`config.mk`:
```
export PLATFORM = ihp-sg13g2
export DESIGN_NAME = usb_tx_reporter
export DESIGN_NICKNAME = d
export VERILOG_FILES = /design/src/rtl/usb_protocol_pkg.sv /design/src/rtl/usb_write_strobe.sv /design/src/rtl/usb_tx_reporter.sv
export SDC_FILE = /design/constraint.sdc
export NUM_CORES = 1
export LEC_CHECK = 0
export BUFFER_PORTS_ARGS = -buffer_cell sg13g2_buf_2
export CORE_AREA = 18 18 104 90
export DETAILED_ROUTE_END_ITERATION = 7
export DIE_AREA = 0 0 122 108
export PLACE_DENSITY = 0.79
export SYNTH_ARGS = -nofsm -noshare
export SYNTH_HDL_FRONTEND = slang
export SYNTH_SLANG_ARGS = --single-unit
export TNS_END_PERCENT = 5
```
`constraint.sdc`:
```
create_clock -name clk -period 1.1 [get_ports clk]
set_input_delay 0.055 -clock clk [delete_from_list [all_inputs] [get_ports clk]]
set_output_delay 0.055 -clock clk [all_outputs]
set_load 0.02 [all_outputs]
```
`src/rtl/usb_protocol_pkg.sv`:
```
// Shared USB FIFO protocol definitions: command codes, byte layout and the
// state encodings used by the transmit path.
package usb_protocol_pkg;

    // FPGA-to-PC panel report commands
    localparam logic [3:0] CMD_PANEL0 = 4'd1;
    localparam logic [3:0] CMD_PANEL1 = 4'd2;
    localparam logic [3:0] CMD_PANEL2 = 4'd3;
    localparam logic [3:0] CMD_PANEL3 = 4'd4;

    // PC-to-FPGA panel selector request
    localparam logic [3:0] CMD_REQ_PANEL_SEL = 4'd1;

    typedef enum logic [2:0] {
        TX_IDLE,
        TX_WAIT,
        TX_SETUP,
        TX_STROBE,
        TX_HOLD
    } tx_state_t;

    typedef enum logic [1:0] {
        SEQ_IDLE,
        SEQ_WAIT,
        SEQ_SEND
    } seq_state_t;

    typedef struct packed {
        logic [3:0] cmd;
        logic [3:0] payload;
    } usb_byte_t;

    function automatic logic [3:0] panel_cmd(input logic [1:0] idx);
        return CMD_PANEL0 + {2'b00, idx};
    endfunction

endpackage

```
`src/rtl/usb_write_strobe.sv`:
```
// Single-byte FT245 write cycle: SETUP (data driven, wr_n high), STROBE
// (wr_n low), HOLD (wr_n high, data still driven). ack pulses on the last HOLD cycle.
module usb_write_strobe
    import usb_protocol_pkg::*;
#(
    parameter int SETUP_CYCLES  = 1,
    parameter int STROBE_CYCLES = 2,
    parameter int HOLD_CYCLES   = 1
) (
    input  logic       clk,
    input  logic       reset,
    input  logic       start,
    input  logic [7:0] byte_in,
    output logic       ack,
    output logic [7:0] data_out,
    output logic       data_oe,
    output logic       wr_n
);

    localparam int MAX_SS     = (SETUP_CYCLES > STROBE_CYCLES) ? SETUP_CYCLES : STROBE_CYCLES;
    localparam int MAX_CYCLES = (MAX_SS > HOLD_CYCLES) ? MAX_SS : HOLD_CYCLES;
    localparam int PHASE_W    = $clog2(MAX_CYCLES) + 1;

    localparam logic [PHASE_W-1:0] SETUP_LAST  = PHASE_W'(SETUP_CYCLES - 1);
    localparam logic [PHASE_W-1:0] STROBE_LAST = PHASE_W'(STROBE_CYCLES - 1);
    localparam logic [PHASE_W-1:0] HOLD_LAST   = PHASE_W'(HOLD_CYCLES - 1);

    tx_state_t            state_reg, state_next;
    logic [PHASE_W-1:0]   phase_reg, phase_next;
    logic [7:0]           data_reg, data_next;
    logic                 oe_reg, oe_next;
    logic                 wr_n_reg, wr_n_next;

    always_comb begin
        state_next = state_reg;
        ack        = 1'b0;
        case (state_reg)
            TX_SETUP:  if (phase_reg == SETUP_LAST)  state_next = TX_STROBE;
            TX_STROBE: if (phase_reg == STROBE_LAST) state_next = TX_HOLD;
            TX_HOLD: begin
                if (phase_reg == HOLD_LAST) begin
                    state_next = TX_IDLE;
                    ack        = 1'b1;
                end
            end
            default:   if (start) state_next = TX_SETUP;
        endcase

        // One shared phase counter, reloaded on every state change
        if (state_next != state_reg || state_reg == TX_IDLE)
            phase_next = '0;
        else
            phase_next = phase_reg + 1'b1;

        data_next = data_reg;
        if (state_reg == TX_IDLE && start)
            data_next = byte_in;
        else if (state_next == TX_IDLE)
            data_next = '0;

        oe_next   = (state_next == TX_SETUP) || (state_next == TX_STROBE) || (state_next == TX_HOLD);
        wr_n_next = (state_next != TX_STROBE);
    end

    always_ff @(posedge clk or posedge reset) begin
        if (reset) begin
            state_reg <= TX_IDLE;
            phase_reg <= '0;
            data_reg  <= '0;
            oe_reg    <= 1'b0;
            wr_n_reg  <= 1'b1;
        end else begin
            state_reg <= state_next;
            phase_reg <= phase_next;
            data_reg  <= data_next;
            oe_reg    <= oe_next;
            wr_n_reg  <= wr_n_next;
        end
    end

    assign data_out = data_reg;
    assign data_oe  = oe_reg;
    assign wr_n     = wr_n_reg;

endmodule

```
`src/rtl/usb_tx_reporter.sv`:
```
// Panel report transmitter: snapshots the switches on request and sends one
// {cmd, nibble} byte per panel through usb_write_strobe, keeping one pending request.
module usb_tx_reporter
    import usb_protocol_pkg::*;
#(
    parameter int NUM_PANELS    = 4,
    parameter int SETUP_CYCLES  = 1,
    parameter int STROBE_CYCLES = 2,
    parameter int HOLD_CYCLES   = 1
) (
    input  logic                    clk,
    input  logic                    reset,
    input  logic                    request,
    input  logic [4*NUM_PANELS-1:0] panel_switches,
    input  logic                    txe_n,
    input  logic                    bus_free,
    output logic [7:0]              data_out,
    output logic                    data_oe,
    output logic                    wr_n,
    output logic                    busy,
    output logic                    done
);

    localparam logic [1:0] LAST_INDEX = 2'(NUM_PANELS - 1);

    seq_state_t              seq_reg, seq_next;
    logic [1:0]              index_reg, index_next;
    logic [4*NUM_PANELS-1:0] snap_reg, snap_next;
    logic                    pending_reg, pending_next;
    logic                    busy_reg, busy_next;
    logic                    done_reg, done_next;
    logic                    start;
    logic                    ack;
    logic [3:0]              nibble [4];
    usb_byte_t               tx_byte;

    // Unused panel slots read as zero so the index never selects out of range
    generate
        for (genvar gi = 0; gi < 4; gi++) begin : g_nibble
            if (gi < NUM_PANELS) begin : g_used
                assign nibble[gi] = snap_reg[4*gi +: 4];
            end else begin : g_unused
                assign nibble[gi] = 4'd0;
            end
        end
    endgenerate

    assign tx_byte.cmd     = panel_cmd(index_reg);
    assign tx_byte.payload = nibble[index_reg];

    always_comb begin
        seq_next     = seq_reg;
        index_next   = index_reg;
        snap_next    = snap_reg;
        pending_next = pending_reg;
        busy_next    = busy_reg;
        done_next    = 1'b0;
        start        = 1'b0;
        case (seq_reg)
            SEQ_IDLE: begin
                if (request || pending_reg) begin
                    snap_next    = panel_switches;
                    index_next   = 2'd0;
                    pending_next = 1'b0;
                    busy_next    = 1'b1;
                    seq_next     = SEQ_WAIT;
                end
            end
            SEQ_WAIT: begin
                if (request) pending_next = 1'b1;
                if (!txe_n && bus_free) begin
                    start    = 1'b1;
                    seq_next = SEQ_SEND;
                end
            end
            SEQ_SEND: begin
                if (request) pending_next = 1'b1;
                if (ack) begin
                    if (index_reg == LAST_INDEX) begin
                        seq_next  = SEQ_IDLE;
                        busy_next = 1'b0;
                        done_next = 1'b1;
                    end else begin
                        index_next = index_reg + 2'd1;
                        seq_next   = SEQ_WAIT;
                    end
                end
            end
            default: seq_next = SEQ_IDLE;
        endcase
    end

    always_ff @(posedge clk or posedge reset) begin
        if (reset) begin
            seq_reg     <= SEQ_IDLE;
            index_reg   <= 2'd0;
            snap_reg    <= '0;
            pending_reg <= 1'b0;
            busy_reg    <= 1'b0;
            done_reg    <= 1'b0;
        end else begin
            seq_reg     <= seq_next;
            index_reg   <= index_next;
            snap_reg    <= snap_next;
            pending_reg <= pending_next;
            busy_reg    <= busy_next;
            done_reg    <= done_next;
        end
    end

    usb_write_strobe #(
        .SETUP_CYCLES (SETUP_CYCLES),
        .STROBE_CYCLES(STROBE_CYCLES),
        .HOLD_CYCLES  (HOLD_CYCLES)
    ) u_strobe (
        .clk     (clk),
        .reset   (reset),
        .start   (start),
        .byte_in (tx_byte),
        .ack     (ack),
        .data_out(data_out),
        .data_oe (data_oe),
        .wr_n    (wr_n)
    );

    assign busy = busy_reg;
    assign done = done_reg;

endmodule

```
==> run metrics, run 1 <==
share of cells above drive strength 1 0.2427; outcome completed; clock period minus worst slack 1.005 ns; post-route ant nets 0; Synth Instances 150; worst skew pair latency 0.23 ns; max-fanout violation count 0; dpl cells 189; crit end category flop; Die Span Y 108 µm; vias in the first global route between 1000 and 1500; TritonCTS clock tree done; aggregate routed wire length 5139 µm; initial DRC count between 60 and 70; H-tree depth 3; DP HPWL roughly 4000 µm; commonest non-fill, non-tap cell in the layout dfrbpq_1; Final Hold Violating Endpoints 0; largest net degree at the start of global routing 9; commonest cells after routing, fill and taps aside dfrbpq_1, buf_2, o21ai_1; drt drc 0; Final Total Pwr roughly 4.6 mW; r2r startpoint u_strobe.state_reg[2]; Synth Register Bits 37; Multi-input gate area roughly 0.0011 mm²; Tcrit/Tclk final 0.9140; final instance area between 0.003 and 0.004 mm²; Layout fillers ~280; synth top area cells dfrbpq_1, mux2_1, o21ai_1; Mapped Area 0.003132 mm²; FF+latch area about 0.0018 mm²; largest fanout on the critical path 7; Largest register FFs 16; core region area 0.005813 mm²; simple-gate share of the synthesized area 0.1118; grt total ovfl 0; Worst-path clk slew 0.04 ns; Layout Cells excl Fill slightly above 200; Max Slew Vio Count 0; Max Clk Rate 0.9946 GHz; num ports 33; Leakage ~160 nW; WL/cell ~25 µm; CTS buffer count 9; Slew headroom 0.8660; sequential area share after synthesis 0.5788; CP top delay family compound AO/OA/AOI/OAI gates; CP Class reg -> reg; initial antenna violation count 0; largest family of logic cells by synthesized area multiplexers; die area ~0.013 mm²; Starting Density 0.5387; hold path startpoint panel_switches[12]; Worst EP arrival 1.09 ns; Setup-failing EPs final 0; Placed Area 0.003418 mm²; synthesized area per cell around 21 µm²; diodes inserted 0; nets between 200 and 250; fin util 0.6277; GRT Overall Usage 0.05911; unrepaired setup endpoints after global routing false; GP Congestion 0.5056; worst vdd ir roughly 9 mV; max incr delay on CP a little over 0.3 ns; count of input and output buffers 31; slowest CP cell o21ai_1; Root Buffer buf_4; Worst Setup Start Kind flop; Slew @ Worst Pin approximately 0.34 ns; Pwr Density 1265 mW/mm²; maxcap violations 0; worst-path cell chain inv_1 > o21ai_1 > nand2_1 > o21ai_1; mux cell area share after synthesis 0.1414; vias 1220; Area Overhead vs Synth 16.51%; Worst Path Required ~1.2 ns; worst-case clock buffer depth 2; Post-Route Skew 0.005269 ns; first-pass GRT wire length between 8000 and 9000 µm; floorplan row count 18; CP most frequent cell o21ai_1; Mapped Nets 171; YS warnings 1; cell taking the most area after synthesis dfrbpq_1; Critical path buffers and inverters 1; top cell type's share of synthesized area 0.5788; HP Class in -> reg; # clock sinks 37; Vias/cell around 5.9; detailed-router iteration count before antenna repair 4; compound-cell area share of the yosys netlist 0.09730; die extent in x ~120 µm; CP startpoint u_strobe.state_reg[2]; Synth cell types 29; final setup TNS 0 ns; # Taps 0; xor-xnor portion of the synthesized cell area 0.009270
per-stage QoR:
stage | setup slack (ns) | hold WS (ns)
after floorplan | 0.1941 | 0.1727
after global placement | 0.1306 | 0.2467
after detailed placement | 0.08894 | 0.2478
after CTS | 0.05971 | 0.01245
after global routing | 0.005504 | 0.0007361
final | 0.09460 | 0.02249
cell usage after synthesis:
library cell / number
inv_1: 11
nand2_1: 12
buf_16: 1
and3_1: 2
xor2_1: 1
dfrbpq_1: 37
a22oi_1: 3
nor2_1: 5
xnor2_1: 1
mux2_1: 16
buf_2: 3
a221oi_1: 2
tielo: 1
nand4_1: 1
nand2b_1: 7
nor2_2: 2
buf_1: 2
a21oi_1: 4
nand3_1: 3
and2_1: 1
nor3_1: 1
buf_4: 1
nand3b_1: 1
or2_2: 1
nor2b_1: 4
buf_8: 1
a21o_1: 2
o21ai_1: 20
mux4_1: 4
metal layers:
metal   GRT usage  vias up  wire length, µm
Metal1          -      662                -
Metal2     0.1526      523             2850
Metal3    0.08666       35             2148
Metal4   0.003053        0              140
Metal5          0        -                0
final timing paths:
check | to | slack [ns] | cells after the start
min in group asynchronous | index_reg[0] | 0.16 | 2
min | snap_reg[12] | 0.02 | 2
min reg2reg | u_strobe.data_out[4] | 0.29 | 2
max in group asynchronous | snap_reg[6] | 0.61 | 4
max reg2reg | u_strobe.data_out[6] | 0.09 | 4
max | u_strobe.data_out[6] | 0.09 | 4
what timing repair did:
action / 4_1_cts / 5_1_grt
endpoints found under the hold margin: 0 / 4
resized for setup: 0 / 1
setup endpoints to repair: 0 / 3
setup buffers: 0 / 1
hold buffers: 0 / 4
cell type report:
class                           count  share of cell area
Clock inverter                      3            0.004475
Multi-Input combinational cell     93              0.3098
Timing Repair Buffer               52              0.1348
Sequential cell                    37              0.4968
Tie cell                            1            0.001989
Clock buffer                        9             0.03580
Inverter                           11             0.01641
logic make-up after synthesis:
family / count (synthesis)
DFF: 37
and+or+nand+nor: 40
AOI/OAI and AO/OA: 31
xor gates and xnor gates: 2
muxes: 20
other: 1
buffers and inverters: 19
report_power, final:
| group | internal [mW] | switching [mW] |
|---|---|---|
| logic | 0.646 | 0.552 |
| registers | 2.57 | 0.247 |
| clock network | 0.307 | 0.297 |
| total | 3.52 | 1.10 |
Note: power is estimated with default switching activity, not from simulation.
==> run 2: changes to the inputs <==
- CELL_PAD_IN_SITES_DETAIL_PLACEMENT: not set -> 1
- CELL_PAD_IN_SITES_GLOBAL_PLACEMENT: not set -> 1
- CORE_AREA: 18 18 104 90 -> 18 18 113 97
- DIE_AREA: 0 0 122 108 -> 0 0 131 115
- PLACE_DENSITY: 0.79 -> 0.78
==> run 2 against run 1 <==
Against the previous run:
- die area grew 14%
- clock skew is 0.00081 ns higher
- via count fell by 0.16%
- largest cell class unchanged
- largest power group unchanged
- worst setup slack lost 0.027 ns
- combinational power is essentially flat
==> run metrics, run 2 (same netlist as run 1, synthesis figures left out) <==
core region area 0.007149 mm² (+23%); Pwr Density 1301 mW/mm² (+2.8%); unrepaired setup endpoints after global routing false; Worst-path clk slew 0.04 ns (about the same); Worst Setup Start Kind flop; Slew @ Worst Pin 0.3343 ns (-0.001845 ns); outcome completed; initial DRC count 80 (+27%); reg-to-reg setup timing slack 0.07 ns (-0.03 ns); Max Clk Rate 0.9689 GHz (-2.6%); worst vdd ir 12.07 mV (+34%); HP Class in -> reg; die extent in x 131 µm (+7.4%); postcts setup bufs 0 (unchanged); Max Slew Vio Count 0 (unchanged); commonest non-fill, non-tap cell in the layout dfrbpq_1; final setup TNS 0 ns (unchanged); drt drc 0 (unchanged); TritonCTS clock tree done; crit end category flop; max-fanout violation count 0 (unchanged); GP Congestion 0.5011 (-0.89%); Fin Hold WS 0.02360 ns (+0.001107 ns); Final Hold Violating Endpoints 0 (unchanged); Vias/cell 6.060 (+2.3%); largest net degree at the start of global routing 9 (unchanged); DRT Metal2 WL 3131 µm (+9.9%); hold path startpoint panel_switches[11]; num ports 33 (unchanged); maxcap violations 0 (unchanged); Die Span Y 115 µm (+6.5%); DP HPWL 4357 µm (+7.0%); initial antenna violation count 0 (unchanged); max incr delay on CP 0.27 ns (-0.04 ns); WL/cell 27.62 µm (+11%); FF-to-FF End index_reg[0]; Largest register FFs 16 (unchanged); clock period minus worst slack 1.032 ns (+0.02671 ns); first-pass GRT wire length 8719 µm (+4.8%); worst-case clock buffer depth 2 (unchanged); detailed-router iteration count before antenna repair 4 (unchanged); Post-Route Skew 0.006081 ns (+0.0008113 ns); Root Buffer buf_4; diodes inserted 0 (unchanged); # Taps 0 (unchanged); CP top delay family simple AND/OR/NAND/NOR gates; grt total ovfl 0 (unchanged); Tcrit/Tclk final 0.9383 (+0.02428); # clock sinks 37 (unchanged); nets 221 (-2.2%); worst skew pair latency 0.22 ns (about the same); Worst Hold End snap_reg[11]; WL Metal3 2401 µm (+12%); commonest cells after routing, fill and taps aside dfrbpq_1, buf_2, o21ai_1; Starting Density 0.4381 (-0.1006); Critical path buffers and inverters 0 (-1); Leakage 225.5 nW (+41%); floorplan row count 20 (+2); CP most frequent cell o21ai_1; worst-path cell chain nor2b_1 > nand4_1 > o21ai_1 > o21ai_1; Hold Path Stages 2 (unchanged); cells on worst reg2reg path 4 (unchanged); slowest CP cell nand4_1; Layout fillers 470 (+67%); WL Metal4 18 µm (-87%); die area 0.01507 mm² (+14%); aggregate routed wire length 5551 µm (+8.0%); GRT Overall Usage 0.05449 (-0.004623); vias 1218 (-0.16%); Setup-failing EPs final 0 (unchanged); H-tree depth 3 (unchanged); r2r startpoint seq_reg[1]; count of input and output buffers 31 (unchanged); post-route ant nets 0 (unchanged); Worst EP arrival 1.14 ns (+0.05 ns); vias in the first global route 1372 (+3.9%); largest fanout on the critical path 5 (-2); Worst Path Required 1.21 ns (+0.02 ns); Area Overhead vs Synth 14.19%; CTS buffer count 9 (unchanged); Slew headroom 0.8667 (about the same); CP Class reg -> reg; share of cells above drive strength 1 0.2289 (-0.01386)
-- run 2: timing repair --
item,4_1_cts,5_1_grt
hold endpoints to repair,0,2
hold buffers,0,2
setup endpoints to repair,0,3
gates resized for setup,0,1
-- run 2: area by class of cell --
type                       count  area, µm²  share of cell area
tie                            1      7.258            0.002029
clock inverter                 3      16.33            0.004566
inverter                      11      59.88             0.01674
multi-input combinational     93       1130              0.3161
clock buffer                   9      130.6             0.03653
timing repair buffer          47      419.1              0.1172
sequential                    37       1813              0.5069
-- run 2: layer usage --
metal   part of all wire  vias to the layer above  track usage
Metal1                 -                      648            -
Metal2              0.56                      560       0.1498
Metal3              0.43                       10      0.07967
Metal4            0.0032                        0            0
Metal5                 0                        -            0
-- run 2: worst max path at each step --
stage / from / endpoint / slack, ns / depth (start not counted)
after global placement: u_strobe.state_reg[2] / u_strobe.data_out[6] / 0.16 / 4
after global routing: seq_reg[1] / index_reg[0] / 0.005 / 4
after CTS: seq_reg[0] / u_strobe.data_out[2] / 0.07 / 5
final: seq_reg[1] / index_reg[0] / 0.07 / 4
after detailed placement: seq_reg[0] / u_strobe.data_out[2] / 0.09 / 5
after floorplan: reset / busy / 0.19 / 1
-- run 2: power breakdown --
group	internal, mW	switching [mW]
Clock	0.308	0.301
Sequential	2.57	0.253
Combinational	0.639	0.586
-- run 2: metrics by stage --
stage	std cells	instance area [µm²]	util	total power, mW	setup WS (ns)
4_1_cts	199	3540	0.4952	4.684	0.07357
6_report	201	3576	0.5003	4.653	0.06789
2_1_floorplan	150	3132	-	3.784	0.1941
5_1_grt	201	3576	0.5003	4.906	0.004562
3_5_place_dp	187	3393	0.4746	4.071	0.09403
3_3_place_gp	187	3393	0.4746	3.965	0.1592
==> run 3: changes to the inputs <==
- PLACE_DENSITY: 0.78 -> 0.86
==> run 3 against run 2 <==
Against the previous run:
- count of clock-buffer cells in the layout stayed put
- global-route usage increased by 0.40 points
- register-to-register slack about the same
- clock power up 1%
- first-iteration DRC count fell by 2.5%
- sequential share of layout area shrank 0.23 points
- fmax rose by 0.28%
- worst setup slack improved by 0.0029 ns
- hold slack got worse by 0.0020 ns
- total power grew 1.9%
- largest power group unchanged
- highest routed layer unchanged
==> run metrics, run 3 (same netlist as run 1, synthesis figures left out) <==
outcome completed; Hold-fix buffers, CTS 0 (unchanged); WL Metal3 2367 µm (-1.4%); CP Class reg -> reg; worst setup margin 0.07077 ns (+0.002880 ns); detailed-router iteration count before antenna repair 4 (unchanged); hold path startpoint panel_switches[3]; final setup TNS 0 ns (unchanged); pre-CTS WS 0.04190 ns (-0.05212 ns); Worst-path clk slew 0.04 ns (about the same); Die Span Y 115 µm (unchanged); worst vdd ir 5.993 mV (-50%); floorplan row count 20 (unchanged); commonest cells after routing, fill and taps aside dfrbpq_1, buf_2, o21ai_1; Root Buffer buf_4; total internal power 3.562 mW (+1.4%); Placed Area 0.003422 mm² (+0.86%); Sw Ratio 0.2490 (+0.004016); DP HPWL 4542 µm (+4.2%); largest net degree at the start of global routing 9 (unchanged); H-tree depth 3 (unchanged); worst-case clock buffer depth 2 (unchanged); Area Overhead vs Synth 14.72%; Pwr Density 1320 mW/mm² (+1.5%); cells on worst reg2reg path 5 (+1); diodes inserted 0 (unchanged); initial antenna violation count 0 (unchanged); GRT Overall Usage 0.05848 (+0.003990); TritonCTS clock tree done; drt drc 0 (unchanged); WL Metal4 155 µm (+760%); initial DRC count 78 (-2.5%); Max Clk Rate 0.9716 GHz (+0.28%); clock period minus worst slack 1.029 ns (-0.002880 ns); Worst Setup Start Kind flop; Post-Route Skew 0.004894 ns (-0.001186 ns); reg-to-reg setup timing slack 0.07 ns (about the same); aggregate routed wire length 6058 µm (+9.1%); crit end category flop; Final Hold Violating Endpoints 0 (unchanged); Largest register FFs 16 (unchanged); Worst Path Required 1.19 ns (-0.02 ns); Leakage 224.0 nW (-0.64%); Switch Pwr 1.181 mW (+3.6%); share of cells above drive strength 1 0.2438 (+0.01493); count of input and output buffers 31 (unchanged); WL/cell 30.14 µm (+9.1%); GP Congestion 0.5120 (+2.2%); die extent in x 131 µm (unchanged); Tcrit/Tclk final 0.9357 (-0.002619); num ports 33 (unchanged); Slew headroom 0.8418 (-0.02490); grt total ovfl 0 (unchanged); Slew @ Worst Pin 0.3967 ns (+0.06245 ns); Max Slew Vio Count 0 (unchanged); post-route ant nets 0 (unchanged); vias in the first global route 1342 (-2.2%); DRT Metal2 WL 3535 µm (+13%); final instance area 0.003593 mm² (+0.46%); Final Total Pwr 4.743 mW (+1.9%); CTS buffer count 9 (unchanged); clock power share 0.129 (-0.002); r2r startpoint seq_reg[0]; Worst EP arrival 1.12 ns (-0.02 ns); combinational share of power 0.277 (+0.014); top routing layer used Metal4; vias 1255 (+3.0%); commonest non-fill, non-tap cell in the layout dfrbpq_1; die area 0.01507 mm² (unchanged); largest fanout on the critical path 7 (+2); Setup-failing EPs final 0 (unchanged); FF-to-FF End u_strobe.data_out[2]; Flop pwr share 0.594 (-0.012); # Taps 0 (unchanged); Fin Hold WS 0.02159 ns (-0.002015 ns); Worst Hold End snap_reg[3]; max-fanout violation count 0 (unchanged); # clock sinks 37 (unchanged); HP Class in -> reg; maxcap violations 0 (unchanged); Starting Density 0.4381 (unchanged); worst skew pair latency 0.22 ns (about the same); first-pass GRT wire length 9302 µm (+6.7%); core region area 0.007149 mm² (unchanged); Hold Path Stages 2 (unchanged); nets 221 (unchanged); unrepaired setup endpoints after global routing true; Vias/cell 6.244 (+3.0%)
==> run 3: cell count changes in the layout (fill, tap and decap cells not counted) <==
cell,previous run,this run
and2_1,1,0
and2_2,0,1
buf_8,0,2
dlygate4sd3_1,2,0
==> run 3: area by class of cell <==
class                   instances  area, µm²
inverters                      11      59.88
fillers                       473       3556
flip-flops and latches         37       1813
repair buffers                 47      433.6
multi-input cells              93       1132
clock buffers                   9      130.6
clock inverters                 3      16.33
tie cells                       1      7.258
==> run 3: critical path, stage by stage, from the launching register on <==
cell and delay [ns]:
dfrbpq_1 0.24, nor2b_2 0.16, and2_2 0.16, nand3_1 0.10, buf_2 0.13, o21ai_1 0.11
==> run 3: per-layer routing <==
layer,GRT usage,up-vias
Metal5,0,-
Metal4,0.0006673,0
Metal3,0.07921,30
Metal2,0.1692,571
Metal1,-,654
==> run 3: power groups by stage <==
stage / combinational (mW) / sequential [mW] / clock [mW]
after floorplan: 0.983 / 2.80 / 0
after global placement: 1.21 / 2.80 / 0
after detailed placement: 1.29 / 2.84 / 0
after CTS: 1.30 / 2.82 / 0.628
after global routing: 1.43 / 2.87 / 0.680
final: 1.31 / 2.82 / 0.614
==> run 3: how the worst max path moves through the flow <==
stage | end | slack, ns | cells past startpoint | start
6_report | u_strobe.data_out[2] | 0.07 | 5 | seq_reg[0]
5_1_grt | u_strobe.data_out[0] | -0.008 | 4 | u_strobe.phase_reg[1]
4_1_cts | u_strobe.data_out[2] | 0.02 | 5 | seq_reg[0]
3_5_place_dp | u_strobe.data_out[2] | 0.04 | 5 | seq_reg[0]
3_3_place_gp | u_strobe.data_out[5] | 0.13 | 5 | seq_reg[0]
2_1_floorplan | busy | 0.19 | 1 | reset
==> run 3: stage by stage <==
step	instances	utilization
after floorplan	150	-
after global placement	187	0.4787
after detailed placement	187	0.4787
after CTS	199	0.4992
after global routing	201	0.5025
final	201	0.5025
==> run 3: timing repair <==
item	in CTS	in global routing
setup buffers	0	2
setup endpoints to repair	0	8
resized for setup	0	3
